<file path="src/rtl/crossgrid_pkg.sv">
// rtl/crossgrid_pkg.sv - shared index type and pointer wrap helper for the crossgrid switch
package crossgrid_pkg;

  // Wide enough for any practical port count; users slice down to dest_width.
  localparam int unsigned INDEX_BITS = 8;

  typedef logic [INDEX_BITS-1:0] index_t;

  function automatic index_t wrap_inc(input index_t idx, input int unsigned n);
    if (32'(idx) + 32'd1 >= n) return '0;
    return idx + index_t'(1);
  endfunction

endpackage

</file>
<file path="src/rtl/crossgrid_arb_rr_arbiter.sv">
// rtl/crossgrid_arb_rr_arbiter.sv - per-output round-robin arbiter owning its search pointer
module rr_arbiter
  import crossgrid_pkg::*;
#(
  parameter int number_ports = 4
) (
  input  logic                    clk,
  input  logic                    rst,
  input  logic [number_ports-1:0] req,
  input  logic                    advance,
  output logic [number_ports-1:0] grant
);

  index_t ptr;
  index_t grant_idx;
  logic   found;
  int     cand;

  // Search begins at ptr and wraps; first requester found wins.
  always_comb begin
    grant     = '0;
    grant_idx = '0;
    found     = 1'b0;
    cand      = 0;
    for (int k = 0; k < number_ports; k++) begin
      cand = int'(ptr) + k;
      if (cand >= number_ports) cand = cand - number_ports;
      if (!found && req[cand]) begin
        grant[cand] = 1'b1;
        grant_idx   = index_t'(cand);
        found       = 1'b1;
      end
    end
  end

  always_ff @(posedge clk) begin
    if (rst) begin
      ptr <= '0;
    end else if (advance && found) begin
      ptr <= wrap_inc(grant_idx, number_ports);
    end
  end

endmodule

</file>
<file path="src/rtl/crossgrid_arb.sv">
// rtl/crossgrid_arb.sv - registered NxN crossbar with per-output round-robin arbitration
// Optional packet lock enabled by defining CROSSGRID_PKT_LOCK_EN.
module crossgrid_arb
  import crossgrid_pkg::*;
#(
  parameter int number_ports = 4,
  parameter int data_width   = 8
) (
  input  logic                                                  clk,
  input  logic                                                  rst,
  input  logic [number_ports-1:0]                               in_valid,
  input  logic [number_ports*data_width-1:0]                    in_data,
  input  logic [number_ports*$clog2(number_ports)-1:0]          in_dest,
  input  logic [number_ports-1:0]                               in_last,
  output logic [number_ports-1:0]                               in_ready,
  output logic [number_ports-1:0]                               out_valid,
  output logic [number_ports*data_width-1:0]                    out_data,
  output logic [number_ports*$clog2(number_ports)-1:0]          out_src,
  input  logic [number_ports-1:0]                               out_ready
);

  localparam int dest_width = $clog2(number_ports);

  logic [number_ports-1:0] req   [number_ports];
  logic [number_ports-1:0] req_m [number_ports];
  logic [number_ports-1:0] grant [number_ports];
  logic [number_ports-1:0] can_load;
  logic [number_ports-1:0] accept;
  logic [number_ports-1:0] advance;
  index_t                  gsrc  [number_ports];
  int                      dsel;

  always_comb begin
    for (int j = 0; j < number_ports; j++) begin
      for (int i = 0; i < number_ports; i++) begin
        req[j][i] = in_valid[i] && (int'(in_dest[i*dest_width +: dest_width]) == j);
      end
    end
  end

  always_comb begin
    for (int j = 0; j < number_ports; j++) begin
      can_load[j] = !out_valid[j] || out_ready[j];
      accept[j]   = !rst && can_load[j] && (|grant[j]);
      gsrc[j]     = '0;
      for (int i = 0; i < number_ports; i++) begin
        if (grant[j][i]) gsrc[j] = index_t'(i);
      end
    end
  end

`ifdef CROSSGRID_PKT_LOCK_EN
  logic [number_ports-1:0] lock;
  index_t                  owner [number_ports];

  // A locked output only sees its owner; the pointer moves only at packet end.
  always_comb begin
    for (int j = 0; j < number_ports; j++) begin
      req_m[j]   = lock[j] ? (req[j] & ({{(number_ports-1){1'b0}}, 1'b1} << owner[j])) : req[j];
      advance[j] = accept[j] && in_last[gsrc[j]];
    end
  end

  always_ff @(posedge clk) begin
    if (rst) begin
      lock <= '0;
      for (int j = 0; j < number_ports; j++) owner[j] <= '0;
    end else begin
      for (int j = 0; j < number_ports; j++) begin
        if (accept[j]) begin
          lock[j]  <= !in_last[gsrc[j]];
          owner[j] <= gsrc[j];
        end
      end
    end
  end
`else
  logic unused_last;
  assign unused_last = ^in_last;

  always_comb begin
    for (int j = 0; j < number_ports; j++) begin
      req_m[j]   = req[j];
      advance[j] = accept[j];
    end
  end
`endif

  for (genvar j = 0; j < number_ports; j++) begin : g_arb
    rr_arbiter #(.number_ports(number_ports)) u_arb (
      .clk     (clk),
      .rst     (rst),
      .req     (req_m[j]),
      .advance (advance[j]),
      .grant   (grant[j])
    );
  end

  // Out-of-range destinations are accepted and dropped so the producer never stalls.
  always_comb begin
    in_ready = '0;
    dsel     = 0;
    for (int i = 0; i < number_ports; i++) begin
      dsel = int'(in_dest[i*dest_width +: dest_width]);
      if (rst) begin
        in_ready[i] = 1'b0;
      end else if (dsel >= number_ports) begin
        in_ready[i] = in_valid[i];
      end else begin
        in_ready[i] = grant[dsel][i] && can_load[dsel];
      end
    end
  end

  always_ff @(posedge clk) begin
    if (rst) begin
      out_valid <= '0;
      out_data  <= '0;
      out_src   <= '0;
    end else begin
      for (int j = 0; j < number_ports; j++) begin
        if (accept[j]) begin
          out_valid[j]                          <= 1'b1;
          out_data[j*data_width +: data_width]  <= in_data[int'(gsrc[j])*data_width +: data_width];
          out_src[j*dest_width +: dest_width]   <= gsrc[j][dest_width-1:0];
        end else if (out_ready[j]) begin
          out_valid[j] <= 1'b0;
        end
      end
    end
  end

endmodule

</file>
<file path="config.mk">
export PLATFORM = ihp-sg13g2
export DESIGN_NAME = crossgrid_arb
export DESIGN_NICKNAME = d
export VERILOG_FILES = /design/src/rtl/crossgrid_pkg.sv /design/src/rtl/crossgrid_arb_rr_arbiter.sv /design/src/rtl/crossgrid_arb.sv
export SDC_FILE = /design/constraint.sdc
export NUM_CORES = 1
export LEC_CHECK = 0
export BUFFER_PORTS_ARGS = -buffer_cell sg13g2_buf_4
export CORE_MARGIN = 30
export CORE_UTILIZATION = 25
export CTS_BUF_LIST = sg13g2_buf_8
export DETAILED_ROUTE_END_ITERATION = 8
export HOLD_SLACK_MARGIN = 0.08
export PLACE_DENSITY = 0.43
export SLEW_MARGIN = 40
export SYNTH_ARGS = -nofsm -noshare
export SYNTH_HDL_FRONTEND = slang
export SYNTH_SLANG_ARGS = --single-unit
</file>
<file path="constraint.sdc">
create_clock -name clk -period 2 [get_ports clk]
set_input_delay 0.6 -clock clk [delete_from_list [all_inputs] [get_ports clk]]
set_output_delay 0.6 -clock clk [all_outputs]
set_load 0.05 [all_outputs]
</file>
==> metrics.log, run 1 <==
INFO  metric worst_path_dominant_cell_family = compound AO/OA/AOI/OAI gates
INFO  metric drt-wirelength-per-cell = 29.4 um
INFO  metric rsz0062_at_grt = yes
INFO  metric syn2layout_area_growth = 37.5%
INFO  metric finalHoldViolations = 0
INFO  metric cp_slowest_cell = sg13g2_nor4_2
INFO  metric multi_input_comb_area = 4940 um^2
INFO  metric layout_net_count = 958
INFO  metric synth-simple-area-share = 0.288
INFO  metric tap_cells = 0
INFO  metric p_total = 0.00317 W
INFO  metric yosys_register_bits = 52
INFO  metric remaining_drc_errors = 0
INFO  metric pwr_density_cell = 275 nW/um^2
INFO  metric grt_start_max_net_pins = 9
INFO  metric antenna_cells = 0
INFO  metric synth_top_area_frac = 0.304
INFO  metric final_standard_cell_area_without_fillers = 11500 um^2
INFO  metric drt_iter0_markers = 333
INFO  metric power.ir.vdd_worst = 4.74 mV
INFO  metric slew_violations = 0
INFO  metric cp_required = 1.40 ns
INFO  metric post-route-period-util = 1.10
INFO  metric post_synth_mux_area_share = 0.0615
INFO  metric wl = 26700 um
INFO  metric crit_path_max_fo = 6
INFO  metric violations = negative setup slack
INFO  metric finClkSkew = 0.00635 ns
INFO  metric synth_comb_area_leader = simple AND/OR/NAND/NOR gates
INFO  metric core_area = 33100 um^2
INFO  metric fmax = 456 MHz
INFO  metric leakage_power = 1410 nW
INFO  metric fanout_violations = 0
INFO  metric synth.top_cells.by_area = sg13g2_dfrbpq_1 30%, sg13g2_a21oi_1 8.2%, sg13g2_o21ai_1 6.0%
INFO  metric synth-xor-area-share = 0
INFO  metric timing.hold.worst.class = reg -> reg
INFO  metric syn_inst = 629
INFO  metric critical_path.startpoint_type = primary input
INFO  metric yosysSeqAreaShare = 0.304
INFO  metric vias_in_the_first_global_route = 5484
INFO  metric synth_area_leader_cell = sg13g2_dfrbpq_1
INFO  metric finalSetupViolCount = 4
INFO  metric max_cap_violations = 0
INFO  metric synth-compound-area-share = 0.228
INFO  metric detailroute.wirelength.metal4 = 756 um
INFO  metric worst_hold_slack = 0.303 ns
INFO  metric seq_area = 2550 um^2
INFO  metric max_slew.worst_pin.slew = 0.294 ns
INFO  metric crit_buf_inv = 4
INFO  metric placement.setup.worst_slack = -0.285 ns
INFO  metric share_of_cells_above_drive_strength_1 = 0.203
INFO  metric worst_path_most_repeated_cell = sg13g2_buf_16
INFO  metric numPortBuffers = 97
INFO  metric synth.cell_area = 8380 um^2
INFO  metric clock_tree.root_cell = sg13g2_buf_8
INFO  metric drt_pre_antenna_iters = 4
INFO  metric grt_use_total = 0.0596
INFO  metric globalRoute.totalOverflow = 0
INFO  metric clkTransAtPathRegs = 0.03 ns
INFO  metric critPathKind = in -> out
INFO  metric io-pin-count = 102
INFO  metric worstPathCellList = buf_16 -> buf_16 -> nor2b_2 -> a22oi_1 -> o21ai_1 -> a21oi_2 -> nor4_2 -> buf_2 -> nor3_2 -> buf_8
INFO  metric nFillCells = 2229
INFO  metric holdBufCountCts = 0
INFO  metric grt_antenna_before_repair = 0
INFO  metric fin_ws = -0.193 ns
INFO  metric ys_types = 38
INFO  metric worst_slew_margin_rel = 0.883
INFO  metric via_per_inst = 5.98
INFO  metric routed_metal2_length = 13200 um
INFO  metric placementRows = 48
INFO  metric dpl_cell_area = 10700 um^2
INFO  metric detailroute.wirelength.metal3 = 12700 um
INFO  metric crit_path_max_incr_delay = 0.16 ns
INFO  metric timing.final.crit_period = 2.19 ns
INFO  metric gp_congestion = 0.547
INFO  metric post_synth.cell_area_avg = 13.3 um^2
INFO  metric bufs_on_longest_clock_path = 2
INFO  metric synth_warnings = 1
INFO  metric critPathArrivalTime = 1.59 ns
INFO  metric outcome = finished, violations left
INFO  metric die_x = 243 um
INFO  metric initial_core_util = 0.253
INFO  metric place_hpwl = 22200 um
INFO  metric die_h = 243 um
INFO  metric design.die.area = 59100 um^2
INFO  metric drt.antenna.violating_nets = 0
INFO  metric number_of_buffers_created_by_cts = 9
INFO  metric timing.critical_path.to_type = output port
INFO  metric grt_pass1_wl = 39200 um
INFO  metric clock_tree_from_tritoncts = built
INFO  metric tritoncts_num_sinks = 52
INFO  metric final_core_utilization = 0.348
INFO  metric via_count = 5421
INFO  metric clk-insertion-delay-late = 0.19 ns
INFO  metric cts-htree-levels = 3
==> repair_timing <==
| item | in CTS | in global routing |
|---|---|---|
| pin swaps | 20 | 19 |
| endpoints found under the hold margin | 0 | 0 |
| setup buffers | 19 | 19 |
| gates cloned | 0 | 0 |
| resized for setup | 33 | 9 |
| setup endpoints to repair | 4 | 12 |
==> synth_stat cells <==
library cell and n:
sg13g2_a21oi_2 3, sg13g2_buf_2 18, sg13g2_buf_8 3, sg13g2_and2_2 1, sg13g2_or4_1 2, sg13g2_mux2_1 20
sg13g2_nand4_1 2, sg13g2_or3_1 16, sg13g2_inv_2 1, sg13g2_and3_1 5, sg13g2_a21oi_1 76, sg13g2_tiehi 1
sg13g2_nor2b_2 4, sg13g2_mux4_1 4, sg13g2_o21ai_1 55, sg13g2_nor2_2 4, sg13g2_nor3_1 11, sg13g2_buf_4 18
sg13g2_or2_1 11, sg13g2_a22oi_1 34, sg13g2_nor2_1 22, sg13g2_and2_1 26, sg13g2_nor3_2 2, sg13g2_nand2_1 25
sg13g2_nor4_1 18, sg13g2_nand3b_1 13, sg13g2_dfrbpq_1 52, sg13g2_nor4_2 1, sg13g2_nand2_2 1, sg13g2_buf_1 24
sg13g2_nand2b_1 24, sg13g2_a21o_1 7, sg13g2_buf_16 1, sg13g2_and4_1 3, sg13g2_inv_1 48, sg13g2_nor2b_1 20
sg13g2_nand3_1 38, sg13g2_a221oi_1 15
==> logic make-up (layout without fill, tap and decap cells) <==
family | Yosys count | count (layout)
multiplexers | 24 | 24
other | 1 | 52
buffers and inverters | 113 | 339
AO/OA/AOI/OAI | 190 | 190
flip-flops | 52 | 52
AND/OR/NAND/NOR | 249 | 249
==> state kept, by name, indices dropped and copies added (netlist names) <==
| signal | cells |
|---|---|
| out_data | 32 |
| g_arb.u_arb.ptr | 8 |
| out_src | 8 |
| out_valid | 4 |
==> report_power, final <==
part | switching (W) | internal, W | total [W]
registers | 0.0000493 | 0.00154 | 0.00159
clock network | 0.000309 | 0.000338 | 0.000649
logic | 0.000525 | 0.000410 | 0.000935
==> layout make-up <==
cell class	count	share of cell area
Multi-Input combinational cell	463	0.429
Timing Repair Buffer	277	0.273
Tie cell	52	0.0328
Clock inverter	4	0.00189
Sequential cell	52	0.221
Inverter	49	0.0235
Clock buffer	9	0.0184
==> stage by stage <==
stage               TNS [ns]  instances
global route          -0.817        906
detailed placement     -2.71        861
finish                -0.621        906
CTS                   -0.569        893
global placement       -2.50        861
floorplan             -0.319        680
==> worst register-to-register path, stage delays in order (launching register included) <==
cell             delay, ns
sg13g2_dfrbpq_1       0.25
sg13g2_nor2b_1        0.17
sg13g2_a22oi_1        0.08
sg13g2_or2_1          0.13
sg13g2_buf_1          0.07
sg13g2_buf_1          0.07
sg13g2_buf_1          0.06
sg13g2_buf_1          0.06
sg13g2_buf_1          0.06
sg13g2_buf_1          0.06
sg13g2_buf_1          0.07
sg13g2_buf_2          0.12
sg13g2_a21oi_1        0.09
sg13g2_nor4_1         0.06
sg13g2_a221oi_1       0.10
==> cells in the final DEF, fill, tap and decap left out, drive strengths merged, types with 15 or more instances in the layout <==
master | synthesis | layout
nor4 | 19 | 19
dfrbpq | 52 | 52
nand2b | 24 | 24
o21ai | 55 | 55
inv | 49 | 53
or3 | 16 | 16
tiehi | 1 | 52
and2 | 27 | 27
nor2 | 26 | 26
a22oi | 34 | 34
a221oi | 15 | 15
nand2 | 26 | 26
nor2b | 24 | 24
a21oi | 79 | 79
buf | 64 | 286
nand3 | 38 | 38
mux2 | 20 | 20
==> layer usage <==
| layer | track usage | part of all wire | up-vias |
|---|---|---|---|
| Metal1 | - | - | 2771 |
| Metal2 | 0.140 | 0.50 | 2494 |
| Metal3 | 0.102 | 0.47 | 156 |
| Metal4 | 0 | 0.028 | 0 |
| Metal5 | 0 | 0 | - |
==> path summary, 6_finish.rpt <==
| kind | start | to | slack [ns] | cells past startpoint |
|---|---|---|---|---|
| worst max-delay path | in_dest[1] | in_ready[2] | -0.19 | 10 |
| worst min-delay path | out_src[7] | out_src[7] | 0.30 | 2 |
| worst max register to register | g_arb[0].u_arb.ptr[1] | out_data[1] | 0.39 | 14 |
| worst min register to register | out_src[7] | out_src[7] | 0.30 | 2 |
Power figures use the tool's default switching activity.
==> run 2: changes to the inputs <==
--- a/config.mk
+++ b/config.mk
@@ -6,7 +6,6 @@
 export NUM_CORES = 1
 export LEC_CHECK = 0
 export BUFFER_PORTS_ARGS = -buffer_cell sg13g2_buf_4
-export CORE_MARGIN = 30
 export CORE_UTILIZATION = 25
 export CTS_BUF_LIST = sg13g2_buf_8
 export DETAILED_ROUTE_END_ITERATION = 8
==> run 2 against run 1 <==
Compared with the run above:
- total power is 0.67% higher
- die area fell by 20%
- sequential share of layout area is 0.67 points lower
- utilization is 1.1 points higher
- maximum frequency shrank 0.20%
- the flow still finishes with violations (negative setup slack)
- critical path depth down 1
==> metrics.log, run 2 (synthesis results as in run 1) <==
INFO  metric r2r-end = out_data[3]
INFO  metric layout.cells.most_common_list = 138 x sg13g2_buf_1, 98 x sg13g2_buf_4, 67 x sg13g2_a21oi_1, 55 x sg13g2_o21ai_1
INFO  metric nFillCells = 2249 (+0.90%)
INFO  metric final_core_utilization = 0.359 (+0.0109)
INFO  metric whs_path_depth = 2 (unchanged)
INFO  metric cp_required = 1.40 ns (about the same)
INFO  metric drt_pre_antenna_iters = 4 (unchanged)
INFO  metric worst_slew_margin_rel = 0.877 (-0.00594)
INFO  metric tritoncts_num_sinks = 52 (unchanged)
INFO  metric bufs_on_longest_clock_path = 2 (unchanged)
INFO  metric fanout_violations = 0 (unchanged)
INFO  metric tap_cells = 0 (unchanged)
INFO  metric critPathArrivalTime = 1.60 ns (about the same)
INFO  metric remaining_drc_errors = 0 (unchanged)
INFO  metric cts-htree-levels = 3 (unchanged)
INFO  metric crit_path_max_fo = 6 (unchanged)
INFO  metric timing.critical_path.to_type = output port
INFO  metric drt-wirelength-per-cell = 27.9 um (-5.2%)
INFO  metric min_to = out_src[7]
INFO  metric clock_tree.root_cell = sg13g2_buf_8
INFO  metric r2r.worst_path.cells = 12 (-2)
INFO  metric mostFrequentLayoutCell = sg13g2_buf_1
INFO  metric post_layout_nonfiller_instances = 921 (+1.7%)
INFO  metric grt_pass1_wl = 38700 um (-1.5%)
INFO  metric wl = 25700 um (-3.6%)
INFO  metric gp_congestion = 0.537 (-1.8%)
INFO  metric finalSetupTns = -0.656 ns (-0.0351 ns)
INFO  metric violations = negative setup slack
INFO  metric fmax = 455 MHz (-0.20%)
INFO  metric number_of_buffers_created_by_cts = 9 (unchanged)
INFO  metric regToRegSetupSlack = 0.47 ns (+0.08 ns)
INFO  metric post-route-period-util = 1.10 (+0.00224)
INFO  metric layout_net_count = 973 (+1.6%)
INFO  metric rsz0062_at_grt = yes
INFO  metric outcome = finished, violations left
INFO  metric placementRows = 48 (unchanged)
INFO  metric core_area = 33100 um^2 (unchanged)
INFO  metric placedCellCount = 868 (+0.81%)
INFO  metric vias_in_the_first_global_route = 5525 (+0.75%)
INFO  metric antenna_cells = 0 (unchanged)
INFO  metric largest_register_ffs = 32 (unchanged)
INFO  metric numPortBuffers = 97 (unchanged)
INFO  metric design.die.area = 47500 um^2 (-20%)
INFO  metric clkTransAtPathRegs = 0.03 ns (about the same)
INFO  metric place_hpwl = 21200 um (-4.6%)
INFO  metric globalRoute.totalOverflow = 0 (unchanged)
INFO  metric finClkSkew = 0.00811 ns (+0.00176 ns)
INFO  metric pwr_density_cell = 269 nW/um^2 (-2.4%)
INFO  metric finalSetupViolCount = 4 (unchanged)
INFO  metric max_cap_violations = 0 (unchanged)
INFO  metric initial_core_util = 0.253 (unchanged)
INFO  metric largest_register = out_data
INFO  metric largestRegisters = out_data (32), g_arb.u_arb.ptr (8), out_src (8)
INFO  metric via_count = 5435 (+0.26%)
INFO  metric power.ir.vdd_worst = 6.68 mV (+41%)
INFO  metric fin_ws = -0.198 ns (-0.00448 ns)
INFO  metric grt_start_max_net_pins = 9 (unchanged)
INFO  metric critical_path.startpoint_type = primary input
INFO  metric leakage_power = 1390 nW (-1.7%)
INFO  metric die_h = 218 um (-10%)
INFO  metric clock_tree_from_tritoncts = built
INFO  metric placement.setup.worst_slack = -0.306 ns (-0.0209 ns)
INFO  metric timing.hold.worst.class = reg -> reg
INFO  metric grt_use_total = 0.0720 (+0.0125)
INFO  metric critPathKind = in -> out
INFO  metric grt_antenna_before_repair = 0 (unchanged)
INFO  metric hold_path_origin = out_src[7]
INFO  metric clk-insertion-delay-late = 0.19 ns (about the same)
INFO  metric die_x = 218 um (-10%)
INFO  metric timing.final.crit_period = 2.20 ns (+0.00448 ns)
INFO  metric worstReg2RegStart = g_arb[0].u_arb.ptr[1]
INFO  metric via_per_inst = 5.90 (-1.4%)
INFO  metric worst_setup_path_startpoint = in_dest[5]
INFO  metric syn2layout_area_growth = 41.8%
INFO  metric max_slew.worst_pin.slew = 0.309 ns (+0.0149 ns)
INFO  metric slew_violations = 0 (unchanged)
INFO  metric drt.antenna.violating_nets = 0 (unchanged)
INFO  metric io-pin-count = 102 (unchanged)
INFO  metric drt_iter0_markers = 320 (-3.9%)
INFO  metric share_of_cells_above_drive_strength_1 = 0.228 (+0.0249)
INFO  metric finalHoldViolations = 0 (unchanged)
-- run 2: worst max-delay path by stage --
stage | end | slack, ns
2_1_floorplan | in_ready[3] | -0.13
3_5_place_dp | in_ready[2] | -0.31
5_1_grt | in_ready[3] | -0.28
4_1_cts | in_ready[1] | -0.20
3_3_place_gp | in_ready[1] | -0.28
6_report | in_ready[3] | -0.20
-- run 2: final cells by class --
cell class	count	area, um^2	share of cell area
multi-input cells	463	5020	0.423
repair buffers	292	3430	0.288
flip-flops and latches	52	2550	0.215
tie cells	52	377	0.0318
inverters	49	270	0.0228
clock buffers	9	212	0.0179
clock inverters	4	21.8	0.00183
-- run 2: what timing repair did --
item                                    4_1_cts  5_1_grt
setup buffers                                28       17
hold endpoints to repair                      0        0
hold buffers                                  0        0
resized for setup                            32       31
pin swaps                                    25       24
endpoints found under the setup margin        9       21
-- run 2: stage by stage --
step / total power (W) / area [um^2] / hold WS [ns]
after global routing: 0.00335 / 11900 / 0.334
after floorplan: 0.00214 / 8830 / 0.366
final: 0.00319 / 11900 / 0.302
after global placement: 0.00249 / 10900 / 0.294
after detailed placement: 0.00250 / 10900 / 0.294
after CTS: 0.00319 / 11600 / 0.305
-- run 2: power by group --
group          switching, W  internal, W  total, W
clock network      0.000304     0.000338  0.000643
logic              0.000532     0.000431  0.000962
registers         0.0000489      0.00154   0.00158
total              0.000885      0.00230   0.00319
-- run 2: per-layer routing --
| layer | track usage | wire length, um | vias up | share of wire |
|---|---|---|---|---|
| Metal1 | - | - | 2804 | - |
| Metal2 | 0.162 | 11900 | 2475 | 0.46 |
| Metal3 | 0.128 | 12800 | 154 | 0.50 |
| Metal4 | 0.000833 | 901 | 2 | 0.035 |
| Metal5 | 0 | 13 | - | 0.00051 |
-- run 2: worst max-delay path: stages --
cell,delay [ns]
sg13g2_buf_16,0.06
sg13g2_nand3b_1,0.18
sg13g2_buf_2,0.15
sg13g2_o21ai_1,0.06
sg13g2_a221oi_1,0.11
sg13g2_buf_2,0.12
sg13g2_nor3_2,0.11
sg13g2_a21oi_2,0.09
sg13g2_buf_8,0.10
==> run 3: changes to the inputs <==
--- a/config.mk
+++ b/config.mk
@@ -10,7 +10,7 @@
 export CTS_BUF_LIST = sg13g2_buf_8
 export DETAILED_ROUTE_END_ITERATION = 8
 export HOLD_SLACK_MARGIN = 0.08
-export PLACE_DENSITY = 0.43
+export PLACE_DENSITY = 0.41
 export SLEW_MARGIN = 40
 export SYNTH_ARGS = -nofsm -noshare
 export SYNTH_HDL_FRONTEND = slang
==> constraint.sdc (replaced) <==
create_clock -name clk -period 2.41 [get_ports clk]
set_input_delay 0.723 -clock clk [delete_from_list [all_inputs] [get_ports clk]]
set_output_delay 0.723 -clock clk [all_outputs]
set_load 0.05 [all_outputs]
==> run 3 against run 2 <==
Compared with the run above:
- the flow still finishes with violations (negative setup slack)
- final cell count down 0.22%
- global-route usage increased by 0.20 points
- sequential share of layout area up 0.42 points
- critical path type unchanged
- utilization decreased by 0.69 points
- die area is the same
- largest cell class unchanged
- register-to-register slack about the same
- critical path depth rose by 2
==> metrics.log, run 3 (synthesis results as in run 1) <==
INFO  metric cp_required = 1.69 ns (+0.29 ns)
INFO  metric design.die.area = 47500 um^2 (unchanged)
INFO  metric cts-htree-levels = 3 (unchanged)
INFO  metric drt_iter0_markers = 327 (+2.2%)
INFO  metric critical_path.startpoint_type = primary input
INFO  metric drt_pre_antenna_iters = 5 (+1)
INFO  metric placedCellCount = 836 (-3.7%)
INFO  metric worst_setup_path_startpoint = in_valid[0]
INFO  metric max_cap_violations = 0 (unchanged)
INFO  metric antenna_cells = 0 (unchanged)
INFO  metric routed_metal2_length = 12900 um (+8.2%)
INFO  metric globalRoute.totalOverflow = 0 (unchanged)
INFO  metric mostFrequentLayoutCell = sg13g2_buf_1
INFO  metric vias_in_the_first_global_route = 5608 (+1.5%)
INFO  metric via_count = 5556 (+2.2%)
INFO  metric layout_net_count = 971 (-0.21%)
INFO  metric timing.hold.worst.class = reg -> reg
INFO  metric post-route-period-util = 1.02
INFO  metric clock_tree_from_tritoncts = built
INFO  metric grt_use_total = 0.0740 (+0.00203)
INFO  metric gp_congestion = 0.496 (-7.7%)
INFO  metric timing.final.crit_period = 2.47 ns
INFO  metric power.ir.vdd_worst = 3.12 mV (-53%)
INFO  metric finClkSkew = 0.00827 ns (+0.000161 ns)
INFO  metric remaining_drc_errors = 0 (unchanged)
INFO  metric number_of_buffers_created_by_cts = 9 (unchanged)
INFO  metric top_layer = Metal5
INFO  metric wl = 26600 um (+3.6%)
INFO  metric io-pin-count = 102 (unchanged)
INFO  metric violations = negative setup slack
INFO  metric initial_core_util = 0.253 (unchanged)
INFO  metric r2r-end = out_data[1]
INFO  metric die_x = 218 um (unchanged)
INFO  metric worstReg2RegStart = g_arb[0].u_arb.ptr[1]
INFO  metric fin_ws = -0.0557 ns (+0.142 ns)
INFO  metric slew_violations = 0 (unchanged)
INFO  metric regToRegSetupSlack = 0.48 ns (about the same)
INFO  metric tritoncts_num_sinks = 52 (unchanged)
INFO  metric critPathKind = in -> out
INFO  metric fmax = 406 MHz
INFO  metric worst_slew_margin_rel = 0.823 (-0.0539)
INFO  metric place_hpwl = 20800 um (-1.9%)
INFO  metric timing.critical_path.to_type = output port
INFO  metric pwr_density_cell = 225 nW/um^2 (-16%)
INFO  metric rsz0062_at_grt = yes
INFO  metric placementRows = 48 (unchanged)
INFO  metric detailroute.wirelength.metal3 = 12200 um (-5.0%)
INFO  metric clock_tree.root_cell = sg13g2_buf_8
INFO  metric syn2layout_area_growth = 39.1%
INFO  metric grt_pass1_wl = 39400 um (+1.8%)
INFO  metric timing.critical_path.to = in_ready[1]
INFO  metric post_layout_nonfiller_instances = 919 (-0.22%)
INFO  metric via_per_inst = 6.05 (+2.4%)
INFO  metric grt_start_max_net_pins = 9 (unchanged)
INFO  metric share_of_cells_above_drive_strength_1 = 0.199 (-0.0289)
INFO  metric layout.cells.most_common_list = 159 x sg13g2_buf_1, 91 x sg13g2_buf_4, 68 x sg13g2_a21oi_1, 55 x sg13g2_o21ai_1
INFO  metric largest_register = out_data
INFO  metric leakage_power = 1400 nW (+0.74%)
INFO  metric finalHoldViolations = 0 (unchanged)
INFO  metric crit_path_max_fo = 4 (-2)
INFO  metric drt-wirelength-per-cell = 29.0 um (+3.8%)
INFO  metric max_slew.worst_pin.slew = 0.444 ns (+0.135 ns)
INFO  metric drt.antenna.violating_nets = 0 (unchanged)
INFO  metric critPathArrivalTime = 1.74 ns (+0.14 ns)
INFO  metric largest_register_ffs = 32 (unchanged)
INFO  metric tap_cells = 0 (unchanged)
INFO  metric core_area = 33100 um^2 (unchanged)
INFO  metric detailroute.wirelength.metal4 = 1450 um (+61%)
INFO  metric placement.setup.worst_slack = -0.0824 ns (+0.223 ns)
INFO  metric clkTransAtPathRegs = 0.03 ns (about the same)
INFO  metric bufs_on_longest_clock_path = 2 (unchanged)
INFO  metric outcome = finished, violations left
INFO  metric numPortBuffers = 97 (unchanged)
INFO  metric nFillCells = 2243 (-0.27%)
INFO  metric grt_antenna_before_repair = 0 (unchanged)
INFO  metric finalSetupTns = -0.0897 ns (+0.566 ns)
INFO  metric largestRegisters = out_data (32), g_arb.u_arb.ptr (8), out_src (8)
INFO  metric clk-insertion-delay-late = 0.19 ns (about the same)
INFO  metric die_h = 218 um (unchanged)
INFO  metric fanout_violations = 0 (unchanged)
INFO  metric finalSetupViolCount = 2 (-2)
INFO  metric r2r.worst_path.cells = 16 (+4)
-- run 3: cell count changes in the layout (fill, tap and decap cells not counted), moves of 4 or more --
cell	before	now
sg13g2_buf_2	28	21
sg13g2_buf_1	138	159
sg13g2_buf_8	33	24
sg13g2_buf_4	98	91
sg13g2_and3_1	1	5
sg13g2_and3_2	4	0
-- run 3: layout make-up --
class	count	area, um^2	share of cell area
clock buffers	9	212	0.0182
clock inverters	4	21.8	0.00187
inverters	49	269	0.0231
multi-input cells	463	5020	0.431
flip-flops and latches	52	2550	0.219
tie cells	52	377	0.0324
repair buffers	290	3200	0.275
-- run 3: timing repair --
action / 4_1_cts / 5_1_grt
setup buffers: 73 / 17
gates resized for setup: 20 / 40
endpoints found under the setup margin: 4 / 21
pin swaps: 14 / 24
hold buffers: 0 / 0
-- run 3: worst min path at each step --
stage	startpoint	end	slack, ns	cells past startpoint
3_5_place_dp	out_src[1]	out_src[1]	0.31	2
6_report	out_src[1]	out_src[1]	0.31	2
5_1_grt	out_src[6]	out_src[6]	0.32	2
3_3_place_gp	out_src[7]	out_src[7]	0.30	2
4_1_cts	out_src[6]	out_src[6]	0.32	2
2_1_floorplan	g_arb[1].u_arb.ptr[1]	g_arb[1].u_arb.ptr[1]	0.37	3
-- run 3: where the power goes --
group,total [W],internal (W),switching (W)
clock,0.000533,0.000281,0.000252
combinational,0.000778,0.000336,0.000442
sequential,0.00131,0.00127,0.0000390
total,0.00263,0.00189,0.000733
-- run 3: per-layer routing --
metal,vias to the layer above,global-route usage
Metal5,-,0
Metal4,7,0.00343
Metal3,239,0.121
Metal2,2519,0.178
Metal1,2791,-
-- run 3: per-stage QoR --
stage | hold WS, ns | total power, W | instance area [um^2] | util
final | 0.311 | 0.00263 | 11600 | 0.352
after global routing | 0.324 | 0.00275 | 11600 | 0.352
after CTS | 0.316 | 0.00262 | 11300 | 0.342
after detailed placement | 0.306 | 0.00204 | 10400 | 0.314
after global placement | 0.296 | 0.00204 | 10400 | 0.314
after floorplan | 0.366 | 0.00177 | 8770 | -
-- run 3: worst max-delay path: stages --
cell             delay (ns)
sg13g2_buf_16          0.06
sg13g2_buf_8           0.07
sg13g2_nand3b_1        0.04
sg13g2_buf_4           0.10
sg13g2_buf_2           0.09
sg13g2_nand2_1         0.06
sg13g2_a221oi_1        0.20
sg13g2_buf_2           0.13
sg13g2_nor4_2          0.04
sg13g2_nor3_2          0.11
sg13g2_buf_8           0.12
